This design was run with modified .lib files in place of the original ASAP7 PDK's. Gate delays, capacitances and power were changed (see the excerpt below), so these are not the results of the original ASAP7. The PDK's .lef, .gds and wire RC files are unchanged.

## src/rtl/instruction_fetch.sv

```systemverilog
// instruction_fetch: PC register, 64-word ROM addressing and IF/ID pipeline register.
// Define JUMP_EARLY_EN to resolve J-type jumps in the fetch stage.
module instruction_fetch #(
  parameter logic [31:0] RESET_PC = 32'h0000_0000
) (
  input  logic        clk,
  input  logic        rst_n,
  input  logic        stall,
  input  logic        redirect,
  input  logic [31:0] redirect_pc,
  output logic [5:0]  rom_addr,
  input  logic [31:0] rom_data,
  output logic        ifid_valid,
  output logic [31:0] ifid_instr,
  output logic [31:0] ifid_pc,
  output logic [31:0] ifid_pc4
);
  logic [31:0] pc_q, pc_d, pc4, seq_pc;
  logic        valid_q, valid_d;
  logic [31:0] instr_q, instr_d, ipc_q, ipc_d, ipc4_q, ipc4_d;
  assign pc4 = pc_q + 32'd4;
`ifdef JUMP_EARLY_EN
  assign seq_pc = (rom_data[31:26] == 6'b000010) ? {pc4[31:28], rom_data[25:0], 2'b00} : pc4;
`else
  assign seq_pc = pc4;
`endif
  always_comb begin
    pc_d    = pc_q;
    valid_d = valid_q;
    instr_d = instr_q;
    ipc_d   = ipc_q;
    ipc4_d  = ipc4_q;
    if (redirect) begin
      pc_d    = redirect_pc & ~32'h3;
      valid_d = 1'b0;
      instr_d = 32'h0;
      ipc_d   = 32'h0;
      ipc4_d  = 32'h0;
    end else if (!stall) begin
      pc_d    = seq_pc;
      valid_d = 1'b1;
      instr_d = rom_data;
      ipc_d   = pc_q;
      ipc4_d  = pc4;
    end
  end
  always_ff @(posedge clk or negedge rst_n) begin
    if (!rst_n) begin
      pc_q    <= RESET_PC;
      valid_q <= 1'b0;
      instr_q <= 32'h0;
      ipc_q   <= 32'h0;
      ipc4_q  <= 32'h0;
    end else begin
      pc_q    <= pc_d;
      valid_q <= valid_d;
      instr_q <= instr_d;
      ipc_q   <= ipc_d;
      ipc4_q  <= ipc4_d;
    end
  end
  assign rom_addr   = pc_q[7:2];
  assign ifid_valid = valid_q;
  assign ifid_instr = instr_q;
  assign ifid_pc    = ipc_q;
  assign ifid_pc4   = ipc4_q;
endmodule

```

## config.mk

```make
export PLATFORM = asap7
export DESIGN_NAME = instruction_fetch
export DESIGN_NICKNAME = d
export VERILOG_FILES = /design/src/rtl/instruction_fetch.sv
export SDC_FILE = /design/constraint.sdc
export NUM_CORES = 1
export LEC_CHECK = 0
export BUFFER_PORTS_ARGS = -buffer_cell BUFx2_ASAP7_75t_R
export CAP_MARGIN = 20
export CELL_PAD_IN_SITES_DETAIL_PLACEMENT = 1
export CELL_PAD_IN_SITES_GLOBAL_PLACEMENT = 1
export CORE_MARGIN = 2
export CORE_UTILIZATION = 45
export CORNER = WC
export CTS_BUF_LIST = BUFx4_ASAP7_75t_R BUFx8_ASAP7_75t_R
export CTS_CLUSTER_SIZE = 8
export DETAILED_ROUTE_END_ITERATION = 10
export PLACE_DENSITY = 0.82
export SYNTH_ARGS = -nofsm -noshare
export SYNTH_HDL_FRONTEND = slang
export SYNTH_SLANG_ARGS = --single-unit
export WC_NLDM_LIB_FILES = /design/modified/asap7sc7p5t_AO_RVT_SS_nldm_211120.lib /design/modified/asap7sc7p5t_INVBUF_RVT_SS_nldm_220122.lib /design/modified/asap7sc7p5t_OA_RVT_SS_nldm_211120.lib /design/modified/asap7sc7p5t_SIMPLE_RVT_SS_nldm_211120.lib /design/modified/asap7sc7p5t_SEQ_RVT_SS_nldm_220123.lib
```

## constraint.sdc

```tcl
# times in ps, capacitances in fF
create_clock -name clk -period 1090 [get_ports clk]
set_clock_uncertainty 10 [all_clocks]
set_input_delay 163.5 -clock clk [delete_from_list [all_inputs] [get_ports clk]]
set_output_delay 163.5 -clock clk [all_outputs]
set_load 0.5 [all_outputs]
```

## asap7_excerpts/config.mk

```make
# Excerpt of asap7/config.mk
# A value set with ?= is a default, which the design's own settings replace.
export DONT_USE_CELLS          = *x1p*_ASAP7* *xp*_ASAP7*
export DONT_USE_CELLS          += SDF* ICG*
export IO_PLACER_H             ?= M4
export IO_PLACER_V             ?= M5
export PLACE_DENSITY ?= 0.60
export MIN_ROUTING_LAYER       ?= M2
export MIN_CLK_ROUTING_LAYER   ?= M4
export MAX_ROUTING_LAYER       ?= M7
```

## asap7_excerpts/tech.lef

```lef
# Excerpt of asap7/lef/asap7_tech_1x_201209.lef
LAYER M1
  TYPE ROUTING ;
  DIRECTION VERTICAL ;
  PITCH 0.036 ;
  WIDTH 0.018 ;
END M1
LAYER M2
  TYPE ROUTING ;
  DIRECTION HORIZONTAL ;
  WIDTH 0.018 ;
  PITCH 0.045 0.036 ;
END M2
LAYER M3
  TYPE ROUTING ;
  DIRECTION VERTICAL ;
  PITCH 0.036 ;
  WIDTH 0.018 ;
END M3
LAYER M4
  TYPE ROUTING ;
  DIRECTION HORIZONTAL ;
  PITCH 0.048 ;
  WIDTH 0.024 ;
END M4
LAYER M5
  TYPE ROUTING ;
  DIRECTION VERTICAL ;
  PITCH 0.048 ;
  WIDTH 0.024 ;
END M5
LAYER M6
  TYPE ROUTING ;
  DIRECTION HORIZONTAL ;
  PITCH 0.064 ;
  WIDTH 0.032 ;
END M6
LAYER M7
  TYPE ROUTING ;
  DIRECTION VERTICAL ;
  PITCH 0.064 ;
  WIDTH 0.032 ;
  TYPE ROUTING ;
  DIRECTION VERTICAL ;
END M7
# Excerpt of asap7/lef/asap7sc7p5t_28_R_1x_220121a.lef
SITE asap7sc7p5t
  CLASS CORE ;
  SIZE 0.054 BY 0.270 ;
END asap7sc7p5t
```

## asap7_excerpts/setRC.tcl

```tcl
# Excerpt of asap7/setRC.tcl
# Resistance in kohm and capacitance in fF, per um of wire. Final timing uses extracted values instead.
set_layer_rc -layer M2 -resistance 4.62311E-02 -capacitance 1.84542E-01
set_layer_rc -layer M3 -resistance 3.63251E-02 -capacitance 1.53955E-01
set_layer_rc -layer M4 -resistance 2.03083E-02 -capacitance 1.89434E-01
set_layer_rc -layer M5 -resistance 1.93005E-02 -capacitance 1.71593E-01
set_layer_rc -layer M6 -resistance 1.18619E-02 -capacitance 1.76146E-01
set_layer_rc -layer M7 -resistance 1.25311E-02 -capacitance 1.47030E-01
set_wire_rc -signal -resistance 3.23151E-02 -capacitance 1.73323E-01
set_wire_rc -clock -resistance 5.13971E-02 -capacitance 1.44549E-01
```

## asap7_excerpts/modified/cells.lib

```liberty
/* modified .lib: these are not the original PDK's values */
/* Excerpt of the modified library that the flow read. It holds, for a selection of cell families,
   the type with the most total area after synthesis of run 1. It also covers part of the worst
   setup path after layout of run 1. Delay tables are given for some arcs of that path, cut to the
   rows and columns near its slews and loads. Of an arc's conditions, only those that set its delay
   on the path are kept. Further tables are examples, with their first few index points only. All
   files have the units and conditions of the first. Other cells, attributes and tables are omitted.
   */
/* /design/modified/asap7sc7p5t_AO_RVT_SS_nldm_211120.lib (modified) */
library (asap7sc7p5t_AO_RVT_SS_nldm_211120) {
  delay_model : table_lookup;
  capacitive_load_unit (1,ff);
  leakage_power_unit : "1pW";
  time_unit : "1ps";
  voltage_unit : "1V";
  nom_voltage : 0.63;
  lu_table_template (delay_template_7x7_x1) {
    variable_1 : input_net_transition;
    variable_2 : total_output_net_capacitance;
  }
  power_lut_template (power_template_7x7_x1) {
    variable_1 : input_transition_time;
    variable_2 : total_output_net_capacitance;
  }
  cell (AO21x1_ASAP7_75t_R) {
    area : 0.08748;
    leakage_power () {
      value : 2122.11;
    }
    pin (Y) {
      direction : output;
      function : "(A1 * A2) + (B)";
      timing () {
        related_pin : "B";
        timing_sense : positive_unate;
        timing_type : combinational;
        when : "(!A1 * A2)";
        cell_rise (delay_template_7x7_x1) {
          index_1 ("20, 40");
          index_2 ("0.72, 1.44");
          values ( \
            "16.5024, 19.7517", \
            "20.2467, 23.5421" \
          );
        }
      }
      internal_power () {
        related_pin : "B";
        when : "(!A1 * !A2)";
        rise_power (power_template_7x7_x1) {
          index_1 ("5, 10, 20");
          index_2 ("0.72, 1.44");
          values ( \
            "0.101558, 0.104889", \
            "0.0986161, 0.102077", \
            "0.0932073, 0.0962691" \
          );
        }
      }
    }
    pin (A1) {
      direction : input;
      capacitance : 0.565957;
    }
    pin (A2) {
      direction : input;
      capacitance : 0.581077;
    }
    pin (B) {
      direction : input;
      capacitance : 0.582055;
    }
  }
}
/* /design/modified/asap7sc7p5t_INVBUF_RVT_SS_nldm_220122.lib (modified) */
library (asap7sc7p5t_INVBUF_RVT_SS_nldm_211120) {
  lu_table_template (delay_template_7x7_x1) {
    variable_1 : input_net_transition;
    variable_2 : total_output_net_capacitance;
  }
  cell (BUFx2_ASAP7_75t_R) {
    area : 0.0729;
    leakage_power () {
      value : 2357.38;
    }
    pin (Y) {
      direction : output;
      function : "A";
    }
    pin (A) {
      direction : input;
      capacitance : 0.54702;
    }
  }
  cell (BUFx3_ASAP7_75t_R) {
    area : 0.08748;
    pin (Y) {
      direction : output;
      function : "A";
      timing () {
        related_pin : "A";
        timing_sense : positive_unate;
        timing_type : combinational;
        cell_fall (delay_template_7x7_x1) {
          index_1 ("5, 10");
          index_2 ("23.04, 46.08");
          values ( \
            "38.9123, 62.0601", \
            "39.9225, 63.0875" \
          );
        }
      }
    }
    pin (A) {
      direction : input;
      capacitance : 0.634724;
    }
  }
  cell (INVx1_ASAP7_75t_R) {
    area : 0.04374;
    leakage_power () {
      value : 891.019;
    }
    pin (Y) {
      direction : output;
      function : "!A";
    }
    pin (A) {
      direction : input;
      capacitance : 0.538252;
    }
  }
  cell (INVx2_ASAP7_75t_R) {
    area : 0.05832;
    pin (Y) {
      direction : output;
      function : "!A";
      timing () {
        related_pin : "A";
        timing_sense : negative_unate;
        timing_type : combinational;
        cell_rise (delay_template_7x7_x1) {
          index_1 ("80, 160");
          index_2 ("11.52, 23.04, 46.08");
          values ( \
            "50.354, 76.7743, 129.569", \
            "68.6215, 98.9388, 151.563" \
          );
        }
      }
    }
    pin (A) {
      direction : input;
      capacitance : 1.0317;
    }
  }
}
/* /design/modified/asap7sc7p5t_OA_RVT_SS_nldm_211120.lib (modified) */
library (asap7sc7p5t_OA_RVT_SS_nldm_211120) {
  lu_table_template (delay_template_7x7_x1) {
    variable_1 : input_net_transition;
    variable_2 : total_output_net_capacitance;
  }
  cell (OA211x2_ASAP7_75t_R) {
    area : 0.11664;
    leakage_power () {
      value : 2603.88;
    }
    pin (Y) {
      direction : output;
      function : "(A1 * B * C) + (A2 * B * C)";
      timing () {
        related_pin : "A1";
        timing_sense : positive_unate;
        timing_type : combinational;
        cell_rise (delay_template_7x7_x1) {
          index_1 ("5, 10");
          index_2 ("1.44, 2.88, 5.76");
          values ( \
            "23.457, 27.5022, 34.2735", \
            "24.3173, 28.3525, 35.1321" \
          );
        }
      }
    }
    pin (A1) {
      direction : input;
      capacitance : 0.475144;
    }
    pin (A2) {
      direction : input;
      capacitance : 0.505473;
    }
    pin (B) {
      direction : input;
      capacitance : 0.383189;
    }
    pin (C) {
      direction : input;
      capacitance : 0.393914;
    }
  }
}
/* /design/modified/asap7sc7p5t_SIMPLE_RVT_SS_nldm_211120.lib (modified) */
library (asap7sc7p5t_SIMPLE_RVT_SS_nldm_211120) {
  lu_table_template (delay_template_7x7_x1) {
    variable_1 : input_net_transition;
    variable_2 : total_output_net_capacitance;
  }
  power_lut_template (power_template_7x7_x1) {
    variable_1 : input_transition_time;
    variable_2 : total_output_net_capacitance;
  }
  cell (AND2x2_ASAP7_75t_R) {
    area : 0.08748;
    leakage_power () {
      value : 2416.55;
    }
    pin (Y) {
      direction : output;
      function : "(A * B)";
      timing () {
        related_pin : "B";
        timing_sense : positive_unate;
        timing_type : combinational;
        cell_rise (delay_template_7x7_x1) {
          index_1 ("10, 20");
          index_2 ("1.44, 2.88");
          values ( \
            "26.3816, 31.4386", \
            "29.2475, 34.2907" \
          );
        }
      }
      internal_power () {
        related_pin : "B";
        rise_power (power_template_7x7_x1) {
          index_1 ("5, 10");
          index_2 ("1.44, 2.88");
          values ( \
            "0.126352, 0.131857", \
            "0.124807, 0.129947" \
          );
        }
      }
    }
    pin (A) {
      direction : input;
      capacitance : 0.519095;
    }
    pin (B) {
      direction : input;
      capacitance : 0.56885;
    }
  }
  cell (NAND2x1_ASAP7_75t_R) {
    area : 0.08748;
    leakage_power () {
      value : 724.129;
    }
    pin (Y) {
      direction : output;
      function : "(!A) + (!B)";
      timing () {
        related_pin : "A";
        timing_sense : negative_unate;
        timing_type : combinational;
        cell_rise (delay_template_7x7_x1) {
          index_1 ("5, 10");
          index_2 ("0.72, 1.44, 2.88");
          values ( \
            "8.90676, 11.731, 17.2604", \
            "9.8851, 12.7336, 18.2859" \
          );
        }
      }
    }
    pin (A) {
      direction : input;
      capacitance : 0.943397;
    }
    pin (B) {
      direction : input;
      capacitance : 0.942933;
    }
  }
  cell (NOR2x1_ASAP7_75t_R) {
    area : 0.08748;
    leakage_power () {
      value : 1582.46;
    }
    pin (Y) {
      direction : output;
      function : "(!A * !B)";
      timing () {
        related_pin : "A";
        timing_sense : negative_unate;
        timing_type : combinational;
        cell_rise (delay_template_7x7_x1) {
          index_1 ("5, 10, 20");
          index_2 ("0.72, 1.44");
          values ( \
            "10.1796, 13.5742", \
            "11.3711, 14.7908", \
            "13.4336, 16.8789" \
          );
        }
      }
    }
    pin (A) {
      direction : input;
      capacitance : 0.996617;
    }
    pin (B) {
      direction : input;
      capacitance : 1.01299;
    }
  }
  cell (OR3x1_ASAP7_75t_R) {
    area : 0.08748;
    leakage_power () {
      value : 1646.38;
    }
    pin (Y) {
      direction : output;
      function : "(A) + (B) + (C)";
      timing () {
        related_pin : "A";
        timing_sense : positive_unate;
        timing_type : combinational;
        cell_rise (delay_template_7x7_x1) {
          index_1 ("5, 10");
          index_2 ("0.72, 1.44, 2.88");
          values ( \
            "12.128, 15.2005, 21.0879", \
            "13.2275, 16.315, 22.2302" \
          );
        }
      }
    }
    pin (A) {
      direction : input;
      capacitance : 0.505245;
    }
    pin (B) {
      direction : input;
      capacitance : 0.470031;
    }
    pin (C) {
      direction : input;
      capacitance : 0.47051;
    }
  }
  cell (TIEHIx1_ASAP7_75t_R) {
    area : 0.04374;
    leakage_power () {
      value : 1.2978;
    }
    pin (H) {
      direction : output;
      function : "1";
    }
  }
  cell (XNOR2x2_ASAP7_75t_R) {
    area : 0.16038;
    leakage_power () {
      value : 3443.96;
    }
    pin (Y) {
      direction : output;
      function : "(A * B) + (!A * !B)";
      timing () {
        related_pin : "A";
        timing_sense : positive_unate;
        timing_type : combinational;
        when : "B";
        cell_rise (delay_template_7x7_x1) {
          index_1 ("5, 10, 20");
          index_2 ("1.44, 2.88, 5.76");
          values ( \
            "22.8804, 27.103, 34.3989", \
            "23.8299, 28.054, 35.3506", \
            "25.7014, 29.9178, 37.2166" \
          );
        }
      }
    }
    pin (A) {
      direction : input;
      capacitance : 1.16383;
    }
    pin (B) {
      direction : input;
      capacitance : 1.10784;
    }
  }
}
/* /design/modified/asap7sc7p5t_SEQ_RVT_SS_nldm_220123.lib (modified) */
library (asap7sc7p5t_SEQ_RVT_SS_nldm_220123) {
  lu_table_template (delay_template_7x7) {
    variable_1 : input_net_transition;
    variable_2 : total_output_net_capacitance;
  }
  power_lut_template (passive_power_template_7x1) {
    variable_1 : input_transition_time;
  }
  cell (DFFASRHQNx1_ASAP7_75t_R) {
    area : 0.37908;
    leakage_power () {
      value : 5646.19;
    }
    pin (QN) {
      direction : output;
      function : "IQN";
      timing () {
        related_pin : "CLK";
        timing_sense : non_unate;
        timing_type : rising_edge;
        cell_rise (delay_template_7x7) {
          index_1 ("5, 10");
          index_2 ("0.72, 1.44");
          values ( \
            "76.9193, 85.2127", \
            "78.7982, 87.1066" \
          );
        }
      }
    }
    pin (CLK) {
      direction : input;
      capacitance : 0.499079;
      internal_power () {
        when : "(!D * !RESETN * !SETN * !QN)";
        rise_power (passive_power_template_7x1) {
          index_1 ("5, 10, 20");
          values ( \
            "0.307789, 0.305509, 0.301899" \
          );
        }
      }
    }
    pin (D) {
      direction : input;
      capacitance : 0.606983;
    }
    pin (RESETN) {
      direction : input;
      capacitance : 0.809629;
    }
    pin (SETN) {
      direction : input;
      capacitance : 1.18037;
    }
    ff (IQN,IQNN) {
      clear : "!SETN";
      clocked_on : "CLK";
      next_state : "!D";
      preset : "!RESETN";
    }
  }
}
```

Results with the modified .lib:
# Cells and area after synthesis of run 1, for the excerpt's cell types

Cells by type:

| cell             | count | area of all instances (µm²) |
|---|---|---|
| DFFASRHQNx1      | 124   | 47.006 |
| AND2x2           | 81    | 7.086 |
| AO21x1           | 60    | 5.249 |
| INVx1            | 117   | 5.118 |
| NAND2x1          | 46    | 4.024 |
| OA211x2          | 31    | 3.616 |
| BUFx2            | 44    | 3.208 |
| XNOR2x2          | 11    | 1.764 |
| OR3x1            | 18    | 1.575 |
| NOR2x1           | 7     | 0.612 |
| BUFx3            | 1     | 0.087 |
| TIEHIx1          | 1     | 0.044 |
| other types (28) | 121   | 14.405 |
| total            | 662   | 93.793 |

# Slew, load and delay along the final worst setup path of run 1

Extracted parasitics: loads include the wires, and delays are computed at the effective capacitance, not at the whole load.

Path kind: input to register
Arrival at the input port: 163.5 ps

Arc by arc:

| cell   | arc    | transitions  | wire delay to the input (ps) | input slew (ps) | load capacitance (fF) | arc delay (ps) |
|---|---|---|---|---|---|---|
| BUFx3  | A -> Y | fall -> fall | 0.1                          | 0.3             | 36.01                 | 33.4 |
| INVx2  | A -> Y | fall -> rise | 19.2                         | 108.1           | 13.70                 | 61.0 |
| BUFx2  | A -> Y | rise -> rise | 1.3                          | 87.4            | 38.47                 | 97.5 |
| AND3x1 | A -> Y | rise -> rise | 7.0                          | 189.7           | 1.02                  | 62.6 |
| AO21x1 | B -> Y | rise -> rise | 0.2                          | 25.3            | 0.62                  | 17.0 |
| AND2x2 | B -> Y | rise -> rise | 0.0                          | 12.5            | 0.63                  | 24.3 |

Data arrival time: 487.0 ps
Data required time: 1110.1 ps
Setup slack: 623.1 ps

Results with the modified .lib:
==> flow_summary.ini, run 1 <==
[setup_path]
start_kind = input port
slowest_delay_ps = 97
reg2reg_depth = 5
crit_end = ifid_pc4[6]
setup.worst_path.start = stall
arrival_ps = 487
r2r-end = pc_q[30]
path_max_fanout = 47
reg2reg_slack_ps = 663
rr_startpoint = pc_q[2]
slowest_stage = BUFx2
cp.required_ps = 1110
path_class = in2reg
path_cells = BUFx3 > INVx2 > BUFx2 > AND3x1 > AO21x1 > AND2x2
cp-end-kind = register

[drt]
drt-m2-wl_um = 939
wl_m3_um = 1080
ant_nets = 0
dr_wl_m4_um = 243
drt_pass1_iterations = 4
wire_per_inst_um = 2.29
wirelength_um = 2380
drtIter0Drc = 110
drc = 0
vias_per_cell = 6.66
num_vias = 6921

[clock_tree]
postCtsSetupRepairBufs = 0
ctsResizeCount = 0
root_buffer = BUFx4
cts_buffers = 17
clock_path_buffers = 2
clk_pin_slew_ps = 15
hold_buffers = 0
cts_tree = built
h-tree-depth = 4
clock_latency_ps = 68
cts.sinks = 124

[synthesis]
ys_ff_latch = 124
synthArstFlopShare_pct = 100
netlist_instances = 662
synth_area_leaders = DFFASRHQNx1 50%, AND2x2 7.6%, AO21x1 5.6%
avgSynthCellArea_sq_um = 0.142
synthesis.area_sq_um = 93.8
yosysTopAreaCell = DFFASRHQNx1
yosysSeqAreaShare_pct = 50.1
ys_warn_count = 1
synthDistinctLibCells = 40
synth_top_area_share_pct = 50.1
synth-main-ff-cell = DFFASRHQNx1

[pwr]
switching_share_pct = 27.5
intPower_mw = 0.201
p_clk_share_pct = 35.9
power.switching_mw = 0.0767
p_leak_nw = 1360
powerDensity_mw_per_mm2 = 2430
peakVddDrop_mv = 0.945
p_comb_share_pct = 18.3
seqPwrFrac_pct = 45.9

[floorplanning]
start_util_pct = 46.5
core.rowCount = 52
fp.coreArea_sq_um = 202
die_w_um = 18.4
ios = 171
die_area_sq_um = 340
die_h_um = 18.4

[placed_design]
port_buffers = 168
gp_congestion = 0.538
placed_cells = 1007
hpwlAfterDp_um = 1710
pre_cts_ws_ps = 562

[layout]
finalNonFillerCells = 1039
nNetsFinal = 990
fillers = 1534
diodes = 0
drive_gt1_share_pct = 38.0
area_growth_pct = 22.0

[grt]
grt_usage_pct = 8.31
grt_pass1_vias = 6466
overflow = 0
grt_max_degree = 79
grt_pass1_wl_um = 3650

[status]
status = finished clean

[worst_hold_path]
hp-class = reg2reg

[sta]
setup_violations = 0
tightest_slew_ps = 240
setup_tns_ps = 0
setup_slack_ps = 623
max_clock_freq_mhz = 2140
maxSlewViolCount = 0
hold_viol_final = 0
min_period_ps = 467
relSlewSlack_pct = 24.9
post-route-period-util_pct = 42.8
grt_setup_unrepaired = no

[job]
drv_cap = 0
## per-stage QoR
stage / cell area (sq um) / hold slack, ps / power (mW) / utilization [%]
6_report: 114 / 68.7 / 0.279 / 56.7
5_1_grt: 114 / 72.6 / 0.287 / 56.7
4_1_cts: 114 / 67.9 / 0.280 / 56.7
3_5_place_dp: 110 / 66.0 / 0.181 / 54.7
3_3_place_gp: 110 / 67.8 / 0.180 / 54.7
2_1_floorplan: 99.2 / 63.3 / 0.165 / -
## flip-flops by register name, indices dropped and copies added (netlist names)
| signal | flops |
|---|---|
| ifid_pc4 | 30 |
| pc_q | 30 |
| ifid_pc | 31 |
| ifid_valid | 1 |
| ifid_instr | 32 |
## cells by family (layout without fill, tap and decap cells)
group                  Yosys count  in the layout  share of synthesized area (%)
buffers and inverters          171            321                           10.3
AO/OA/AOI/OAI                  148            148                           17.2
XOR/XNOR                        16             16                           2.74
other                            1            124                         0.0466
AND/OR/NAND/NOR                202            202                           19.6
flip-flops                     124            124                           50.1
## metal layers
| layer | track usage (%) | vias to the layer above |
|---|---|---|
| M1 | - | 2544 |
| M2 | 19.1 | 3843 |
| M3 | 15.5 | 436 |
| M4 | 3.55 | 96 |
| M5 | 2.70 | 2 |
| M6 | 0 | 0 |
| M7 | 0 | - |
## area by class of cell
| cell class | count | area (sq um) | area share [%] |
|---|---|---|---|
| clock inverter | 15 | 1.20 | 1.04 |
| inverter | 117 | 5.16 | 4.51 |
| timing repair buffer | 172 | 12.6 | 11.0 |
| clock buffer | 17 | 2.90 | 2.54 |
| multi-input combinational | 366 | 37.1 | 32.4 |
| tie | 124 | 5.42 | 4.74 |
| tap | 104 | 3.03 | 2.65 |
| sequential | 124 | 47.0 | 41.1 |
## worst min path at each step
stage,startpoint,endpoint,cells after the start
6_report,ifid_pc4[26],ifid_pc4[26],1
5_1_grt,ifid_pc4[26],ifid_pc4[26],1
4_1_cts,ifid_pc4[26],ifid_pc4[26],1
3_5_place_dp,ifid_pc4[26],ifid_pc4[26],1
3_3_place_gp,ifid_pc4[26],ifid_pc4[26],1
2_1_floorplan,ifid_pc4[26],ifid_pc4[26],1
## worst max-delay path, delay by kind of cell
kind | cells | cell delay (ps)
compound gates | 1 | 17
buf+inv | 3 | 192
simple gates | 2 | 87
## power by group through the flow
stage               Combinational [mW]  Sequential, mW  Clock, mW
finish                          0.0509           0.128     0.0999
detailed placement              0.0511           0.129          0
global placement                0.0507           0.129          0
floorplan                       0.0376           0.128          0
CTS                             0.0514           0.128      0.101
global route                    0.0539           0.128      0.105
## placed cells by master (no fill, tap or decap), types with 16 or more instances in the layout
cell and instances:
DFFASRHQNx1 124, AND2x2 81, NAND2x1 46, OR3x1 18
BUFx8 16, AND3x1 16, AO21x1 60, OA211x2 31
TIEHIx1 124, BUFx2 168, INVx1 118
## synth_stat cells (2+ instances only)
cell,instances
OR4x2,3
OA21x2,5
OR2x4,4
AOI211x1,2
BUFx2,44
AO32x1,12
AND3x1,16
AO22x1,11
AND2x2,81
XNOR2x2,11
INVx1,117
OR3x1,18
BUFx4f,3
AO222x2,2
NOR2x1,7
OR2x2,5
OAI21x1,14
OR4x1,11
OR5x1,7
AO21x1,60
DFFASRHQNx1,124
NAND2x1,46
BUFx6f,4
AOI21x1,3
XOR2x2,5
OA211x2,31
AO221x1,3
Power figures use the tool's default switching activity.
==> run 2, diff against run 1 <==
- ABC_AREA: not set -> 1
- clock period: 1090 -> 435 ps (I/O delays scaled with it)
Results with the modified .lib:
==> flow_summary.ini, run 2 <==
[status]
status = finished clean

[layout]
diodes = 0
nNetsFinal = 1011
final_cell_mix = 225 x BUFx2, 149 x INVx1, 124 x DFFASRHQNx1, 124 x TIEHIx1, 69 x AO22x1
drive_gt1_share_pct = 30.9
area_growth_pct = 30.3
final_common_cell = BUFx2
finalNonFillerCells = 1058
largest_register_ffs = 32

[floorplanning]
die_w_um = 18.2
core.rowCount = 51
ios = 171
die_area_sq_um = 331
die_h_um = 18.2
start_util_pct = 46.6
fp.coreArea_sq_um = 194

[pwr]
powerDensity_mw_per_mm2 = 5990
p_clk_share_pct = 37.3
power.switching_mw = 0.208
p_comb_share_pct = 18.3
power_mw = 0.706
peakVddDrop_mv = 2.14
switching_share_pct = 29.5
intPower_mw = 0.497
seqPwrFrac_pct = 44.4
p_leak_nw = 1320

[sta]
min_period_ps = 329
relSlewSlack_pct = 49.3
maxSlewViolCount = 0
grt_setup_unrepaired = no
hold_viol_final = 0
setup_violations = 0
post-route-period-util_pct = 75.6
tightest_slew_ps = 162
max_clock_freq_mhz = 3040
hold_ws_ps = 7.91
setup_tns_ps = 0

[setup_path]
path_max_fanout = 6
cp.required_ps = 460
slowest_stage = DFFASRHQNx1
start_kind = register
slowest_delay_ps = 116
path_buf_inv = 0
path_cells = NOR2x2 > NAND2x2 > NOR2x2 > NAND2x2 > OR2x2 > NAND2x1 > AO21x2
path_class = reg2reg
reg2reg_slack_ps = 106
cp-end-kind = register
cp_top_family = simple AND/OR/NAND/NOR gates
arrival_ps = 354

[synthesis]
yosysSeqAreaShare_pct = 51.9
synthDistinctLibCells = 29
synth_area_leaders = DFFASRHQNx1 52%, AO22x1 10%, INVx1 7.2%
ys_warn_count = 1
synthArstFlopShare_pct = 100
synth_top_area_share_pct = 51.9
synthesis.area_sq_um = 90.5
yosysTopAreaCell = DFFASRHQNx1
ys_ff_latch = 124
synth-main-ff-cell = DFFASRHQNx1
synth_most_common_cell = INVx1
avgSynthCellArea_sq_um = 0.149
netlist_instances = 606
netlist_top_cells_count = 149 x INVx1, 124 x DFFASRHQNx1, 69 x AO22x1

[drt]
drt-m2-wl_um = 873
wire_per_inst_um = 2.29
vias_per_cell = 6.40
drc = 0
ant_nets = 0
drt_pass1_iterations = 4
wl_m3_um = 1180
drtIter0Drc = 114
dr_wl_m4_um = 226
wirelength_um = 2430
num_vias = 6772

[placed_design]
hpwlAfterDp_um = 1770
gp_congestion = 0.576
port_buffers = 168
placed_cells = 972

[worst_hold_path]
hp-class = in2reg

[clock_tree]
cts.sinks = 124
h-tree-depth = 4
clock_path_buffers = 2
root_buffer = BUFx4
ctsResizeCount = 0
clock_latency_ps = 69
clk_pin_slew_ps = 16
postCtsSetupRepairBufs = 0
cts_buffers = 17
hold_buffers = 52
cts_tree = built

[grt]
grt_usage_pct = 8.85
grt_pass1_vias = 6652
grt_max_degree = 82
overflow = 0
grt_pass1_wl_um = 3690

[job]
drv_cap = 0
[run 2: cell type report]
cell class	count	area, sq um
clock buffers	17	2.90
clock inverters	15	1.81
fillers	1452	76.2
inverters	152	6.69
multi-input cells	294	34.2
flip-flops and latches	124	47.0
well taps	102	2.97
tie cells	124	5.42
repair buffers	230	16.9
[run 2: cells by family after synthesis]
kind of cell / synth area share [%]
xor gates and xnor gates: 1.79
DFF: 51.9
other: 0.0483
buffers and inverters: 10.2
AOI/OAI and AO/OA: 23.6
and+or+nand+nor: 12.4
[run 2: worst paths after layout]
| check | to | start | cells after the start |
|---|---|---|---|
| worst max-delay path | ifid_pc4[19] | pc_q[3] | 7 |
| worst min-delay path | ifid_pc4[2] | stall | 3 |
| worst min register to register | ifid_pc4[8] | ifid_pc4[8] | 1 |
| worst max register to register | ifid_pc4[19] | pc_q[3] | 7 |
| min in group asynchronous | ifid_pc[20] | rst_n | 2 |
| max in group asynchronous | ifid_pc[10] | rst_n | 3 |
[run 2: tightest hold or removal path, stage by stage]
cell     delay [ps]
BUFx2            16
OR3x1            19
OAI21x1           8
[run 2: per-layer routing]
metal,vias to the layer above,part of all wire (%),track usage (%)
M7,-,0,0
M6,0,0,0
M5,2,6.2,3.43
M4,118,9.3,3.07
M3,391,48,17.9
M2,3784,36,19.0
M1,2477,-,-
[run 2: through the flow]
stage                     area [sq um]  util [%]  setup slack (ps)
after CTS                          118      60.7               108
after floorplan                   95.9         -               133
final                              118      60.8               106
after global routing               118      60.8              97.3
after global placement             109      56.3               117
after detailed placement           109      56.3               113
[run 2: power groups by stage]
| stage | clock network (mW) | logic [mW] | registers (mW) |
|---|---|---|---|
| global route | 0.274 | 0.137 | 0.315 |
| CTS | 0.265 | 0.130 | 0.314 |
| detailed placement | 0 | 0.122 | 0.318 |
| finish | 0.263 | 0.129 | 0.314 |
| global placement | 0 | 0.120 | 0.318 |
| floorplan | 0 | 0.0816 | 0.316 |
